### src/rtl/missile_gfx_pkg.sv
// Shared graphics definitions for the missile-command pixel path:
// screen geometry, coordinate/color widths, palette and the packed pixel record.
package missile_gfx_pkg;

  localparam int SCREEN_W = 320;
  localparam int SCREEN_H = 240;
  localparam int X_W      = 9;
  localparam int Y_W      = 8;
  localparam int C_W      = 3;

  localparam logic [C_W-1:0] BLACK   = 3'd0;
  localparam logic [C_W-1:0] BLUE    = 3'd1;
  localparam logic [C_W-1:0] GREEN   = 3'd2;
  localparam logic [C_W-1:0] CYAN    = 3'd3;
  localparam logic [C_W-1:0] RED     = 3'd4;
  localparam logic [C_W-1:0] MAGENTA = 3'd5;
  localparam logic [C_W-1:0] YELLOW  = 3'd6;
  localparam logic [C_W-1:0] WHITE   = 3'd7;

  typedef struct packed {
    logic [X_W-1:0] x;
    logic [Y_W-1:0] y;
    logic [C_W-1:0] color;
  } pixel_t;

endpackage

### src/rtl/pixel_fifo.sv
// Synchronous FIFO of pixel records with occupancy count; async active-high reset.
module pixel_fifo
  import missile_gfx_pkg::*;
#(
  parameter int DEPTH = 8,
  parameter int WIDTH = $bits(pixel_t),
  localparam int AW   = $clog2(DEPTH)
) (
  input  logic             clk,
  input  logic             rst,
  input  logic             i_push,
  input  logic [WIDTH-1:0] i_din,
  input  logic             i_pop,
  output logic [WIDTH-1:0] o_dout,
  output logic             o_full,
  output logic             o_empty,
  output logic [AW:0]      o_count
);

  logic [WIDTH-1:0] r_mem [DEPTH];
  logic [AW-1:0]    r_wr_ptr;
  logic [AW-1:0]    r_rd_ptr;
  logic [AW:0]      r_count;
  logic             w_push;
  logic             w_pop;

  assign o_full  = (r_count == (AW+1)'(DEPTH));
  assign o_empty = (r_count == '0);
  assign o_count = r_count;
  assign o_dout  = r_mem[r_rd_ptr];

  assign w_push = i_push & ~o_full;
  assign w_pop  = i_pop & ~o_empty;

  always_ff @(posedge clk) begin
    if (w_push) r_mem[r_wr_ptr] <= i_din;
  end

  // Pointers wrap naturally because DEPTH is a power of two.
  always_ff @(posedge clk or posedge rst) begin
    if (rst) begin
      r_wr_ptr <= '0;
      r_rd_ptr <= '0;
      r_count  <= '0;
    end else begin
      if (w_push) r_wr_ptr <= r_wr_ptr + 1'b1;
      if (w_pop)  r_rd_ptr <= r_rd_ptr + 1'b1;
      case ({w_push, w_pop})
        2'b10:   r_count <= r_count + 1'b1;
        2'b01:   r_count <= r_count - 1'b1;
        default: r_count <= r_count;
      endcase
    end
  end

endmodule

### src/rtl/pixel_arbiter.sv
// Round-robin arbiter over the sprite drawers: clips off-screen pixels, queues the
// rest and feeds the vga_adapter write port at most one pixel per clock.
module pixel_arbiter #(
  parameter int NUM_SRC    = 4,
  parameter int FIFO_DEPTH = 8,
  parameter int X_W        = missile_gfx_pkg::X_W,
  parameter int Y_W        = missile_gfx_pkg::Y_W,
  parameter int C_W        = missile_gfx_pkg::C_W,
  parameter int SCREEN_W   = missile_gfx_pkg::SCREEN_W,
  parameter int SCREEN_H   = missile_gfx_pkg::SCREEN_H
) (
  input  logic                   clk,
  input  logic                   rst,
  input  logic [NUM_SRC-1:0]     src_valid,
  input  logic [NUM_SRC*X_W-1:0] src_x,
  input  logic [NUM_SRC*Y_W-1:0] src_y,
  input  logic [NUM_SRC*C_W-1:0] src_color,
  output logic [NUM_SRC-1:0]     src_ready,
  input  logic                   vga_ready,
  output logic                   plot,
  output logic [X_W-1:0]         vga_x,
  output logic [Y_W-1:0]         vga_y,
  output logic [C_W-1:0]         vga_color,
  output logic                   busy,
  output logic [15:0]            drop_count
);

  localparam int PW    = (NUM_SRC > 1) ? $clog2(NUM_SRC) : 1;
  localparam int AW    = $clog2(FIFO_DEPTH);
  localparam int PIX_W = X_W + Y_W + C_W;
  localparam logic [X_W:0] LIM_X = (X_W+1)'(SCREEN_W);
  localparam logic [Y_W:0] LIM_Y = (Y_W+1)'(SCREEN_H);

  logic [PW-1:0]    r_rr;
  logic             r_plot;
  logic [X_W-1:0]   r_vga_x;
  logic [Y_W-1:0]   r_vga_y;
  logic [C_W-1:0]   r_vga_color;
  logic             r_busy;
  logic [15:0]      r_drop_count;

  logic             w_found;
  logic [PW-1:0]    w_gidx;
  logic [PW-1:0]    w_idx;
  logic             w_xfer;
  logic [X_W-1:0]   w_sel_x;
  logic [Y_W-1:0]   w_sel_y;
  logic [C_W-1:0]   w_sel_c;
  logic             w_in_range;
  logic             w_push;
  logic             w_pop;
  logic             w_full;
  logic             w_empty;
  logic [AW:0]      w_count;
  logic [AW:0]      w_cnt_nxt;
  logic [PIX_W-1:0] w_head;

  always_comb begin
    w_found = 1'b0;
    w_gidx  = '0;
    w_idx   = '0;
    for (int unsigned k = 0; k < NUM_SRC; k++) begin
      w_idx = ((32'(r_rr) + k) >= NUM_SRC) ? PW'(32'(r_rr) + k - NUM_SRC) : PW'(32'(r_rr) + k);
      if (!w_found && src_valid[w_idx]) begin
        w_found = 1'b1;
        w_gidx  = w_idx;
      end
    end
  end

  // A full FIFO blocks grants even when a pop happens in the same cycle.
  assign src_ready = (rst || w_full || !w_found) ? '0 : (NUM_SRC'(1) << w_gidx);
  assign w_xfer    = |src_ready;

  assign w_sel_x    = src_x[w_gidx*X_W +: X_W];
  assign w_sel_y    = src_y[w_gidx*Y_W +: Y_W];
  assign w_sel_c    = src_color[w_gidx*C_W +: C_W];
  assign w_in_range = ({1'b0, w_sel_x} < LIM_X) && ({1'b0, w_sel_y} < LIM_Y);

  assign w_push    = w_xfer & w_in_range;
  assign w_pop     = ~w_empty & vga_ready;
  assign w_cnt_nxt = w_count + (AW+1)'(w_push) - (AW+1)'(w_pop);

  pixel_fifo #(
    .DEPTH (FIFO_DEPTH),
    .WIDTH (PIX_W)
  ) u_fifo (
    .clk     (clk),
    .rst     (rst),
    .i_push  (w_push),
    .i_din   ({w_sel_x, w_sel_y, w_sel_c}),
    .i_pop   (w_pop),
    .o_dout  (w_head),
    .o_full  (w_full),
    .o_empty (w_empty),
    .o_count (w_count)
  );

  // busy is registered from next-state values so it never glitches.
  always_ff @(posedge clk or posedge rst) begin
    if (rst) begin
      r_rr         <= '0;
      r_plot       <= 1'b0;
      r_vga_x      <= '0;
      r_vga_y      <= '0;
      r_vga_color  <= '0;
      r_busy       <= 1'b0;
      r_drop_count <= '0;
    end else begin
      if (w_xfer) begin
        r_rr <= (w_gidx == PW'(NUM_SRC - 1)) ? '0 : w_gidx + 1'b1;
        if (!w_in_range && (r_drop_count != '1)) r_drop_count <= r_drop_count + 1'b1;
      end
      r_plot <= w_pop;
      if (w_pop) {r_vga_x, r_vga_y, r_vga_color} <= w_head;
      r_busy <= (w_cnt_nxt != '0) | w_pop;
    end
  end

  assign plot       = r_plot;
  assign vga_x      = r_vga_x;
  assign vga_y      = r_vga_y;
  assign vga_color  = r_vga_color;
  assign busy       = r_busy;
  assign drop_count = r_drop_count;

endmodule

### config.mk
export PLATFORM = ihp-sg13g2
export DESIGN_NAME = pixel_arbiter
export DESIGN_NICKNAME = d
export VERILOG_FILES = /design/src/rtl/missile_gfx_pkg.sv /design/src/rtl/pixel_fifo.sv /design/src/rtl/pixel_arbiter.sv
export SDC_FILE = /design/constraint.sdc
export NUM_CORES = 1
export LEC_CHECK = 0
export ABC_AREA = 1
export BUFFER_PORTS_ARGS = -buffer_cell sg13g2_buf_4
export CAP_MARGIN = 20
export CORE_ASPECT_RATIO = 2
export CORE_MARGIN = 20
export CORE_UTILIZATION = 58
export CTS_CLUSTER_DIAMETER = 40
export DETAILED_ROUTE_END_ITERATION = 8
export PLACE_DENSITY_LB_ADDON = 0.08
export SLEW_MARGIN = 20
export SYNTH_ARGS = -nofsm -noshare
export SYNTH_HDL_FRONTEND = slang
export SYNTH_SLANG_ARGS = --single-unit
### constraint.sdc
create_clock -name clk -period 3.1 [get_ports clk]
set_clock_uncertainty 0.15 [all_clocks]
set_input_delay 0.62 -clock clk [delete_from_list [all_inputs] [get_ports clk]]
set_output_delay 0.62 -clock clk [all_outputs]
set_load 0.02 [all_outputs]
### ihp-sg13g2_excerpts/config.mk
# Excerpt of ihp-sg13g2/config.mk
# The design's config.mk overrides what is set with ?=.
export DONT_USE_CELLS += \
sg13g2_lgcp_1 \
sg13g2_sighold \
sg13g2_slgcp_1 \
sg13g2_dfrbp_2
export IO_PLACER_V ?= Metal2
export IO_PLACER_H ?= Metal3
export CORE_MARGIN ?= 17.5
export PLACE_DENSITY ?= 0.65
export MIN_ROUTING_LAYER    ?= Metal2
export MAX_ROUTING_LAYER    ?= Metal5
### ihp-sg13g2_excerpts/tech.lef
# Excerpt of ihp-sg13g2/lef/sg13g2_tech.lef
LAYER Metal2
  TYPE ROUTING ;
  DIRECTION VERTICAL ;
  PITCH 0.48 ;
  WIDTH 0.20 ;
END Metal2
LAYER Metal3
  TYPE ROUTING ;
  DIRECTION HORIZONTAL ;
  PITCH 0.42 ;
  WIDTH 0.20 ;
END Metal3
LAYER Metal4
  TYPE ROUTING ;
  DIRECTION VERTICAL ;
  PITCH 0.48 ;
  WIDTH 0.20 ;
END Metal4
LAYER Metal5
  TYPE ROUTING ;
  DIRECTION HORIZONTAL ;
  PITCH 0.42 ;
  WIDTH 0.20 ;
END Metal5
# Excerpt of ihp-sg13g2/lef/sg13g2_stdcell.lef
SITE CoreSite
  CLASS CORE ;
  SIZE 0.48 BY 3.78 ;
END CoreSite
### ihp-sg13g2_excerpts/setRC.tcl
# Excerpt of ihp-sg13g2/setRC.tcl
# Resistance in kohm and capacitance in pF, per um of wire. Final timing uses extracted values instead.
set_layer_rc -layer Metal2 -resistance 2.53519E-03 -capacitance 1.69121E-04
set_layer_rc -layer Metal3 -resistance 1.54329E-03 -capacitance 1.82832E-04
set_layer_rc -layer Metal4 -resistance 6.31424E-04 -capacitance 1.66454E-04
set_layer_rc -layer Metal5 -resistance 6.84051E-04 -capacitance 8.57431E-05
set_wire_rc -signal -resistance 2.07259E-03 -capacitance 1.73072E-04
set_wire_rc -clock -resistance 2.48603E-03 -capacitance 1.44812E-04
### ihp-sg13g2_excerpts/cells.lib
/* Excerpt of the cell library that the flow read, with its values unchanged. It holds, for a
   selection of cell families, the type with the most instances after synthesis of the first run.
   Some cells of the worst setup path after synthesis of the first run are included. Delay tables
   are given for some arcs of that path, cut to the rows and columns near its slews and loads. Where
   several tables fit an arc's edges, the slowest sets its delay; tables that set no delay on this
   path are left out. Further tables are examples, with their first few index points only. Other
   cells, attributes and tables are omitted. */
/* ihp-sg13g2/lib/sg13g2_stdcell_typ_1p20V_25C.lib */
library (sg13g2_stdcell_typ_1p20V_25C) {
  delay_model : table_lookup;
  capacitive_load_unit (1,pf);
  leakage_power_unit : "1pW";
  time_unit : "1ns";
  voltage_unit : "1V";
  input_threshold_pct_fall : 50;
  input_threshold_pct_rise : 50;
  nom_temperature : 25;
  nom_voltage : 1.2;
  output_threshold_pct_fall : 50;
  output_threshold_pct_rise : 50;
  slew_lower_threshold_pct_fall : 20;
  slew_lower_threshold_pct_rise : 20;
  slew_upper_threshold_pct_fall : 80;
  slew_upper_threshold_pct_rise : 80;
  operating_conditions (sg13g2_stdcell_typ_1p20V_25C) {
    process : 1;
    temperature : 25;
    voltage : 1.2;
  }
  lu_table_template (TIMING_DELAY_7x7ds1) {
    variable_1 : input_net_transition;
    variable_2 : total_output_net_capacitance;
  }
  power_lut_template (passive_POWER_7x1ds1) {
    variable_1 : input_transition_time;
  }
  cell (sg13g2_a21oi_1) {
    area : 9.072;
    cell_leakage_power : 114.477;
    pin (Y) {
      direction : "output";
      function : "!((A1*A2)+B1)";
      max_capacitance : 0.3;
    }
    pin (A1) {
      direction : "input";
      capacitance : 0.00301392;
    }
    pin (A2) {
      direction : "input";
      capacitance : 0.00304949;
    }
    pin (B1) {
      direction : "input";
      capacitance : 0.00287829;
    }
  }
  cell (sg13g2_buf_1) {
    area : 7.2576;
    pin (X) {
      direction : "output";
      function : "A";
      max_capacitance : 0.3;
      timing () {
        related_pin : "A";
        timing_sense : positive_unate;
        timing_type : combinational;
        cell_fall (TIMING_DELAY_7x7ds1) {
          index_1 ("0.0186, 0.0966, 0.174");
          index_2 ("0.001, 0.0234, 0.039");
          values ( \
            "0.0526983, 0.107891, 0.142774", \
            "0.0854813, 0.142136, 0.177085", \
            "0.105421, 0.163464, 0.198522" \
          );
        }
      }
    }
    pin (A) {
      direction : "input";
      capacitance : 0.00226339;
    }
  }
  cell (sg13g2_dfrbpq_1) {
    area : 48.9888;
    cell_leakage_power : 510.516;
    pin (Q) {
      direction : "output";
      function : "IQ";
      max_capacitance : 0.3;
    }
    pin (CLK) {
      direction : "input";
      capacitance : 0.00276968;
      internal_power () {
        rise_power (passive_POWER_7x1ds1) {
          index_1 ("0.0186, 0.0966, 0.174");
          values ( \
            "0.0110468, 0.0106605, 0.0106869" \
          );
        }
      }
    }
    pin (D) {
      direction : "input";
      capacitance : 0.00141962;
    }
    pin (RESET_B) {
      direction : "input";
      capacitance : 0.00508666;
    }
    ff (IQ,IQN) {
      clear : "RESET_B'";
      clocked_on : "CLK";
      next_state : "D";
    }
  }
  cell (sg13g2_inv_1) {
    area : 5.4432;
    pin (Y) {
      direction : "output";
      function : "!(A)";
      max_capacitance : 0.3;
      timing () {
        related_pin : "A";
        timing_sense : negative_unate;
        timing_type : combinational;
        cell_rise (TIMING_DELAY_7x7ds1) {
          index_1 ("0.0186, 0.0966, 0.174");
          index_2 ("0.001, 0.0234, 0.039, 0.0648, 0.108, 0.18, 0.3");
          values ( \
            "0.0205647, 0.0848969, 0.128137, 0.199515, 0.318905, 0.518173, 0.849492", \
            "0.0398334, 0.127379, 0.172342, 0.243951, 0.363448, 0.563548, 0.894211", \
            "0.0494593, 0.16103, 0.211237, 0.285953, 0.405855, 0.604919, 0.93662" \
          );
        }
      }
    }
    pin (A) {
      direction : "input";
      capacitance : 0.00286745;
    }
  }
  cell (sg13g2_nand2_1) {
    area : 7.2576;
    cell_leakage_power : 81.2456;
    pin (Y) {
      direction : "output";
      function : "!(A*B)";
      max_capacitance : 0.3;
    }
    pin (A) {
      direction : "input";
      capacitance : 0.00288593;
    }
    pin (B) {
      direction : "input";
      capacitance : 0.00297812;
    }
  }
  cell (sg13g2_nand2b_2) {
    area : 14.5152;
    pin (Y) {
      direction : "output";
      function : "!(!A_N*B)";
      max_capacitance : 0.6;
      timing () {
        related_pin : "A_N";
        timing_sense : positive_unate;
        timing_type : combinational;
        cell_fall (TIMING_DELAY_7x7ds1) {
          index_1 ("0.0186, 0.0966");
          index_2 ("0.001, 0.0468");
          values ( \
            "0.0842136, 0.188233", \
            "0.122387, 0.226631" \
          );
        }
      }
    }
    pin (A_N) {
      direction : "input";
      capacitance : 0.00219968;
    }
    pin (B) {
      direction : "input";
      capacitance : 0.00561566;
    }
  }
  cell (sg13g2_nor3_2) {
    area : 16.3296;
    pin (Y) {
      direction : "output";
      function : "!(A+B+C)";
      max_capacitance : 0.6;
      timing () {
        related_pin : "C";
        timing_sense : negative_unate;
        timing_type : combinational;
        cell_rise (TIMING_DELAY_7x7ds1) {
          index_1 ("0.0186, 0.0966, 0.174");
          index_2 ("0.001, 0.0468");
          values ( \
            "0.0462979, 0.253526", \
            "0.0695274, 0.282839", \
            "0.0837911, 0.313448" \
          );
        }
      }
    }
    pin (A) {
      direction : "input";
      capacitance : 0.00575969;
    }
    pin (B) {
      direction : "input";
      capacitance : 0.0057518;
    }
    pin (C) {
      direction : "input";
      capacitance : 0.00557185;
    }
  }
  cell (sg13g2_o21ai_1) {
    area : 9.072;
    pin (Y) {
      direction : "output";
      function : "!((A1+A2)*B1)";
      max_capacitance : 0.3;
      timing () {
        related_pin : "B1";
        timing_sense : negative_unate;
        timing_type : combinational;
        when : "(!A1 * A2)";
        cell_rise (TIMING_DELAY_7x7ds1) {
          index_1 ("0.0186, 0.0966");
          index_2 ("0.001, 0.0234");
          values ( \
            "0.0262113, 0.103863", \
            "0.049992, 0.147256" \
          );
        }
      }
    }
    pin (A1) {
      direction : "input";
      capacitance : 0.00337155;
    }
    pin (A2) {
      direction : "input";
      capacitance : 0.0033406;
    }
    pin (B1) {
      direction : "input";
      capacitance : 0.00320963;
    }
  }
}
### Use of the excerpt's cells after synthesis of the first run

Cells by type:

| library cell | number | area of all instances (um2) |
|---|---|---|
| dfrbpq_1 | 210 | 10287.6 |
| nand2_1 | 167 | 1212.0 |
| a21oi_1 | 110 | 997.9 |
| o21ai_1 | 105 | 952.6 |
| inv_1 | 100 | 544.3 |
| buf_1 | 45 | 326.6 |
| nor3_2 | 2 | 32.7 |
| nand2b_2 | 1 | 14.5 |
| types not in the excerpt (21) | 387 | 4623.7 |
| all cells | 1127 | 18991.9 |

### Worst setup path after synthesis of the first run, arc by arc

Ideal clock, no wire load.

| launch | value |
|---|---|
| path type | input port to flip-flop |
| arrival at the input port | 0.6200 ns |

Arcs:

| library cell | pins | edge in and out | input transition (ns) | output load (pF) | cell delay (ns) |
|---|---|---|---|---|---|
| inv_1 | A->Y | fall->rise | 0.0000 | 0.2579 | 0.7227 |
| nand3_1 | B->Y | rise->fall | 1.0426 | 0.0022 | 0.1979 |
| buf_1 | A->X | fall->fall | 0.1597 | 0.0150 | 0.1379 |
| inv_1 | A->Y | fall->rise | 0.0583 | 0.0185 | 0.0900 |
| nand3_1 | C->Y | rise->fall | 0.0872 | 0.0036 | 0.0957 |
| buf_4 | A->X | fall->fall | 0.0584 | 0.0326 | 0.1036 |
| nand2b_2 | A_N->Y | fall->fall | 0.0404 | 0.0190 | 0.1359 |
| nor3_2 | C->Y | fall->rise | 0.0786 | 0.0348 | 0.2207 |
| buf_8 | A->X | rise->rise | 0.2518 | 0.0293 | 0.1480 |
| nand2_1 | A->Y | rise->fall | 0.0386 | 0.0031 | 0.0453 |
| o21ai_1 | B1->Y | fall->rise | 0.0412 | 0.0014 | 0.0346 |

| end of the path | value |
|---|---|
| arrival | 2.5522 ns |
| required time | 2.8236 ns |
| path slack | 0.2714 ns |

==> impl_metrics.toml, run 1 <==
[outcome]
run_status = "finished, final reports clean"

[worst_setup_path]
endpoint = "u_fifo.r_mem[1][12]$_DFFE_PP_"
required_ns = 3.10
r2r_cells = 22
r2r_slack_ns = 0.26
cp-end-kind = "flip-flop"
r2r-start = "r_rr[0]$_DFFE_PP0P_"
r2r_end = "u_fifo.r_mem[1][12]$_DFFE_PP_"
crit_type = "reg -> reg"
startpoint_type = "flip-flop"
critPathLaunch = "r_rr[0]$_DFFE_PP0P_"
crit_arrival_ns = 2.84
critPathMaxFanout = 8

[die]
die_area_um2 = 49700
die_w_um = 168
io_pins = 129
taps = 0
core_area_um2 = 31900
core.rowCount = 66
initial_core_util_pct = 59.6
die_h_um = 296

[clocking]
root_buffer = "buf_8"
clkLatencyLatePin_ns = 0.28
htree_num_levels = 3
cts.reportedPaths.clkPinSlew_ns = 0.03
cts_num_sinks = 210
clockBufferDepth = 3
cts_setup_buffers = 0
cts_buffers = 38
cts_tree = "done"

[logic_synthesis]
synth-simple-area-share_pct = 15.8
yosysUniqueCellTypes = 29
syn_area_um2 = 19000
avgSynthCellArea_um2 = 16.9
synthTopCellsByArea = "dfrbpq_1, mux2_1, nand2_1, a21oi_1, o21ai_1"
yosysTopAreaCellShare_pct = 54.2
synth_mux_area_share_pct = 8.22
yosys_warnings = 1
synth_comb_area_leader = "simple AND/OR/NAND/NOR gates"
synth-seq-area-share_pct = 54.2
yosysTopAreaCell = "dfrbpq_1"
synthMostInstantiatedCell = "dfrbpq_1"
synth_seq_cells = 210
synthTopCellsByCount = "dfrbpq_1, nand2_1, a21oi_1"
synth_compound_area_share_pct = 12.8
netlist_instances = 1127
synth-xor-area-share_pct = 1.99
synth_top_flop_cell = "dfrbpq_1"

[grt]
grt_usage_pct = 10.8
grt_max_degree = 9
grt_use_metal2_pct = 30.0
busiest_layer = "Metal2"
use_metal3_pct = 14.7
antenna_found_initial = 0
grt_pass1_wl_um = 61600
grt.overflow.total = 0
grt_pass1_vias = 8637
use_metal4_pct = 0.216

[drt]
drt_iter0_drc = 641
drt-wirelength-per-cell_um = 26.7
ant_nets = 0
drc = 0
finalWirelength_um = 40200
dr.pass1.iters = 5
vias_per_cell = 5.98
vias = 9001

[sta]
relSlewSlack_pct = 81.0
worst_slew_pin_slew_ns = 0.477
slew_viol_final = 0
drv_fanout = 0
finalCritPeriodShare_pct = 91.7
setup_viol = 0
finalCriticalPeriod_ns = 2.84
max_freq_mhz = 352
hold_violations = 0
rsz0062_at_grt = "no"
setup_tns_ns = 0

[place]
numPortBuffers = 128
gp_congestion = 0.567
hpwl_um = 31100

[cells_and_area]
syn_to_final_growth_pct = 26.4
num_antenna_cells = 0
n_fill_cell = 1368
nets = 1582
utilization_pct = 75.4
drive_above_1_share_pct = 15.7

[worst_hold_path]
hold_path.class = "reg -> reg"

[job]
maxCapViolCount = 0
-- through the flow --
| stage | setup WS, ns | cells | cell area [µm²] | hold WS (ns) |
|---|---|---|---|---|
| after CTS | 0.195 | 1505 | 24000 | 0.144 |
| after global routing | 0.00782 | 1505 | 24000 | 0.148 |
| after global placement | 0.0498 | 1455 | 22200 | 0.132 |
| after detailed placement | 0.0507 | 1455 | 22200 | 0.138 |
| after floorplan | 0.271 | 1286 | 20100 | 0.129 |
| final | 0.257 | 1505 | 24000 | 0.142 |
-- flip-flops by register name (all words and copies together) (netlist names), 3 cells and up --
signal and flops:
u_fifo.r_wr_ptr 3, vga_x 9, u_fifo.r_mem 160, vga_y 8
drop_count 16, u_fifo.r_rd_ptr 3, vga_color 3, u_fifo.o_count 4
-- area by class of cell --
| cell class | count | area [µm²] | share of cell area (%) |
|---|---|---|---|
| sequential | 210 | 10300 | 42.8 |
| timing repair buffer | 247 | 2830 | 11.8 |
| tie | 160 | 1160 | 4.84 |
| multi-input combinational | 737 | 7380 | 30.7 |
| clock buffer | 44 | 1760 | 7.31 |
| inverter | 101 | 555 | 2.31 |
| clock inverter | 6 | 41.7 | 0.174 |
-- critical path, cell delays in order, from the launching register on --
cell,delay [ns]
dfrbpq_1,0.28
buf_1,0.19
nand2_1,0.09
nand2_2,0.06
inv_1,0.03
nand2_1,0.03
nand3_1,0.13
nor3_1,0.14
nor2_2,0.07
buf_1,0.15
nand2_1,0.08
inv_1,0.05
a22oi_1,0.12
nand2_2,0.09
nand2_2,0.06
nand3_1,0.09
buf_2,0.15
nand2b_2,0.18
nor3_2,0.11
buf_1,0.17
buf_2,0.16
nand2_1,0.08
o21ai_1,0.05
-- worst min-delay path by stage --
| stage | to | cells past startpoint | slack (ns) | start |
|---|---|---|---|---|
| final | drop_count[6]$_DFFE_PP0P_ | 1 | 0.14 | drop_count[6]$_DFFE_PP0P_ |
| after global routing | drop_count[6]$_DFFE_PP0P_ | 1 | 0.15 | drop_count[6]$_DFFE_PP0P_ |
| after CTS | drop_count[6]$_DFFE_PP0P_ | 1 | 0.14 | drop_count[6]$_DFFE_PP0P_ |
| after detailed placement | drop_count[6]$_DFFE_PP0P_ | 1 | 0.14 | drop_count[6]$_DFFE_PP0P_ |
| after global placement | drop_count[9]$_DFFE_PP0P_ | 1 | 0.13 | drop_count[9]$_DFFE_PP0P_ |
| after floorplan | u_fifo.r_mem[5][10]$_DFFE_PP_ | 2 | 0.13 | u_fifo.r_mem[5][10]$_DFFE_PP_ |
-- layout by cell type, fill, tap and decap left out --
cell type / Yosys / layout
dfrbpq_1: 210 / 210
nand2_1: 167 / 167
and2_1: 6 / 6
nand3_1: 76 / 76
xor2_1: 4 / 4
nand4_1: 4 / 4
buf_1: 45 / 95
nor2_2: 13 / 13
nor2_1: 68 / 68
nand2_2: 18 / 18
a21oi_2: 2 / 2
a22oi_1: 33 / 33
nor3_1: 6 / 5
tiehi: 1 / 160
a21oi_1: 110 / 110
nor2b_1: 4 / 4
nand3b_1: 1 / 1
buf_2: 18 / 18
o21ai_1: 105 / 105
nand2b_2: 1 / 1
inv_2: 0 / 2
xnor2_1: 22 / 22
buf_8: 7 / 15
inv_4: 1 / 2
inv_1: 100 / 103
nand2b_1: 3 / 3
buf_4: 8 / 130
buf_16: 0 / 33
nor3_2: 2 / 3
a221oi_1: 6 / 6
mux2_1: 86 / 86
-- cells by family after synthesis --
| logic type | after synthesis |
|---|---|
| mux | 86 |
| simple gates | 369 |
| buf+inv | 179 |
| xor+xnor | 26 |
| compound gates | 256 |
| other cells | 1 |
| flops | 210 |
-- layer usage --
metal   part of all wire, %  wire, µm
Metal2                   54     21900
Metal3                   39     15900
Metal4                  6.1      2460
Metal5               0.0099         4
-- what timing repair did --
action | 4_1_cts | 5_1_grt
resized for setup | 0 | 1
setup endpoints to repair | 0 | 9
hold buffers | 0 | 0
Power of run 1 is not shown: default switching activity piles up to over one toggle a cycle in this logic, so the estimate is an artifact.
==> run 2, diff against run 1 <==
--- a/config.mk
+++ b/config.mk
@@ -8,12 +8,14 @@
 export ABC_AREA = 1
 export BUFFER_PORTS_ARGS = -buffer_cell sg13g2_buf_4
 export CAP_MARGIN = 20
+export CELL_PAD_IN_SITES_DETAIL_PLACEMENT = 1
+export CELL_PAD_IN_SITES_GLOBAL_PLACEMENT = 2
 export CORE_ASPECT_RATIO = 2
 export CORE_MARGIN = 20
-export CORE_UTILIZATION = 58
+export CORE_UTILIZATION = 39
 export CTS_CLUSTER_DIAMETER = 40
 export DETAILED_ROUTE_END_ITERATION = 8
-export PLACE_DENSITY_LB_ADDON = 0.08
+export PLACE_DENSITY_LB_ADDON = 0.1
 export SLEW_MARGIN = 20
 export SYNTH_ARGS = -nofsm -noshare
 export SYNTH_HDL_FRONTEND = slang
==> constraint.sdc (replaced) <==
create_clock -name clk -period 3 [get_ports clk]
set_clock_uncertainty 0.15 [all_clocks]
set_input_delay 0.6 -clock clk [delete_from_list [all_inputs] [get_ports clk]]
set_output_delay 0.6 -clock clk [all_outputs]
set_load 0.02 [all_outputs]
==> run 2 against run 1 <==
  * Global-route usage shrank 1.9 points
  * Sequential share of layout area shrank 0.80 points
  * Hold slack is essentially flat
==> impl_metrics.toml, run 2 (synthesis results as in run 1) <==
[outcome]
run_status = "finished, final reports clean"

[drt]
dr.pass1.iters = 4
wl_metal2_um = 27700
ant_nets = 0
vias_per_cell = 5.74
finalWirelength_um = 46000
route.metal4.wl_um = 1170
drt_iter0_drc = 427
vias = 8714
drt-wirelength-per-cell_um = 30.3
metal3_length_um = 17100
drc = 0

[cells_and_area]
n_fill_cell = 3131
final_common_cell = "dfrbpq_1"
largest_register_ffs = 160
num_antenna_cells = 0
syn_to_final_growth_pct = 28.9
top_register = "u_fifo.r_mem"
stdcell_count = 1518
most-common-layout-cells = "dfrbpq_1, nand2_1, tiehi, buf_4, a21oi_1"
drive_above_1_share_pct = 16.9
nets = 1593

[clocking]
postCtsHoldBufs = 0
cts_tree = "done"
clockBufferDepth = 3
cts_num_sinks = 210
cts.reportedPaths.clkPinSlew_ns = 0.02
cts_buffers = 39
root_buffer = "buf_16"
clkLatencyLatePin_ns = 0.26
htree_num_levels = 3

[grt]
grt_pass1_wl_um = 68700
grt_usage_pct = 8.91
grt_max_degree = 9
grt_pass1_vias = 9067
grt.overflow.total = 0
antenna_found_initial = 0

[worst_hold_path]
hold_path.class = "reg -> reg"

[die]
core.rowCount = 81
die_w_um = 196
die_area_um2 = 69000
die_h_um = 352
core_area_um2 = 47600
initial_core_util_pct = 39.9
taps = 0
io_pins = 129

[worst_setup_path]
cp_slowest_cell = "nand3_1"
cp-end-kind = "flip-flop"
critical-path-top-delay-family = "simple AND/OR/NAND/NOR gates"
crit_chain = "buf_4 -> nand2_1 -> nand2_1 -> nand2_1 -> nand3_1 -> nand3_1 -> nand2_2 -> buf_1 -> nand3_1 -> nand2_2 -> nor2_2 -> nand2_2 -> nand2_2 -> nand3_1 -> buf_8 -> nand2b_2 -> nor3_2 -> buf_8 -> buf_2 -> mux2_1"
path_buf_inv = 5
required_ns = 2.99
critPathMaxFanout = 8
r2r_slack_ns = 0.27
cpPeakStageDelay_ns = 0.21
crit_type = "in -> reg"
crit_arrival_ns = 2.74
startpoint_type = "primary input"

[job]
maxCapViolCount = 0

[sta]
finalCritPeriodShare_pct = 91.5
finalCriticalPeriod_ns = 2.74
relSlewSlack_pct = 87.2
slew_viol_final = 0
worst_slew_pin_slew_ns = 0.322
drv_fanout = 0
max_freq_mhz = 364
setup_viol = 0
rsz0062_at_grt = "no"
hold_violations = 0

[place]
dpl.cell_count = 1465
hpwl_um = 36700
gp_congestion = 0.557
numPortBuffers = 128
-- run 2: changes by cell type in the layout (fill, tap and decap cells not counted) --
cell | before | now
buf_4 | 130 | 132
inv_4 | 2 | 5
buf_16 | 33 | 41
buf_1 | 95 | 90
dfrbpq_1 | 210 | 209
inv_2 | 2 | 4
buf_2 | 18 | 19
dfrbpq_2 | 0 | 1
buf_8 | 15 | 17
-- run 2: layout make-up --
| class | count | area [µm²] | area share (%) |
|---|---|---|---|
| inverter | 101 | 555 | 2.27 |
| clock inverter | 11 | 88.9 | 0.363 |
| multi-input combinational | 737 | 7380 | 30.1 |
| timing repair buffer | 257 | 3120 | 12.7 |
| sequential | 210 | 10300 | 42.0 |
| tie | 160 | 1160 | 4.74 |
| clock buffer | 42 | 1880 | 7.69 |
-- run 2: final timing paths --
| kind | from | endpoint | cells past startpoint |
|---|---|---|---|
| max | src_valid[2] | u_fifo.r_mem[5][15]$_DFFE_PP_ | 20 |
| min | drop_count[11]$_DFFE_PP0P_ | drop_count[11]$_DFFE_PP0P_ | 1 |
| max reg2reg | r_rr[0]$_DFFE_PP0P_ | u_fifo.r_mem[5][15]$_DFFE_PP_ | 21 |
| min reg2reg | drop_count[11]$_DFFE_PP0P_ | drop_count[11]$_DFFE_PP0P_ | 1 |
| max in group asynchronous | rst | vga_x[8]$_DFFE_PP0P_ | 5 |
| min in group asynchronous | rst | u_fifo.o_count[0]$_DFFE_PP0P_ | 3 |
-- run 2: metal layers --
layer / global-route usage, % / share of wire, % / up-vias
Metal4: 0.0322 / 2.6 / 0
Metal3: 11.6 / 37 / 131
Metal2: 25.8 / 60 / 4044
Metal5: 0 / 0 / -
Metal1: - / - / 4539
-- run 2: worst reg2reg max path: stages, from the launching register on --
cell,delay (ns)
dfrbpq_2,0.25
buf_2,0.15
nand2_1,0.07
nand2_2,0.06
inv_1,0.05
nand2_1,0.04
nand3_1,0.19
nand3_1,0.10
nand2_2,0.14
buf_1,0.18
nand3_1,0.08
nand2_2,0.06
nor2_2,0.09
nand2_2,0.06
nand2_2,0.04
nand3_1,0.11
buf_8,0.12
nand2b_2,0.15
nor3_2,0.11
buf_8,0.12
buf_2,0.12
mux2_1,0.18
-- run 2: what timing repair did --
action | CTS | global route
setup buffers | 0 | 0
endpoints found under the setup margin | 0 | 65
resized for setup | 0 | 3
-- run 2: metrics by stage --
stage	hold WS, ns	utilization, %	setup slack, ns	setup TNS, ns	cell area (µm²)
global route	0.162	51.4	0.0290	0	24500
global placement	0.134	47.2	0.0443	0	22500
floorplan	0.129	-	0.191	0	20100
CTS	0.145	51.4	0.163	0	24500
finish	0.141	51.4	0.255	0	24500
detailed placement	0.138	47.2	-0.00915	-0.0171	22500
Power of run 2 is left out for the same reason.
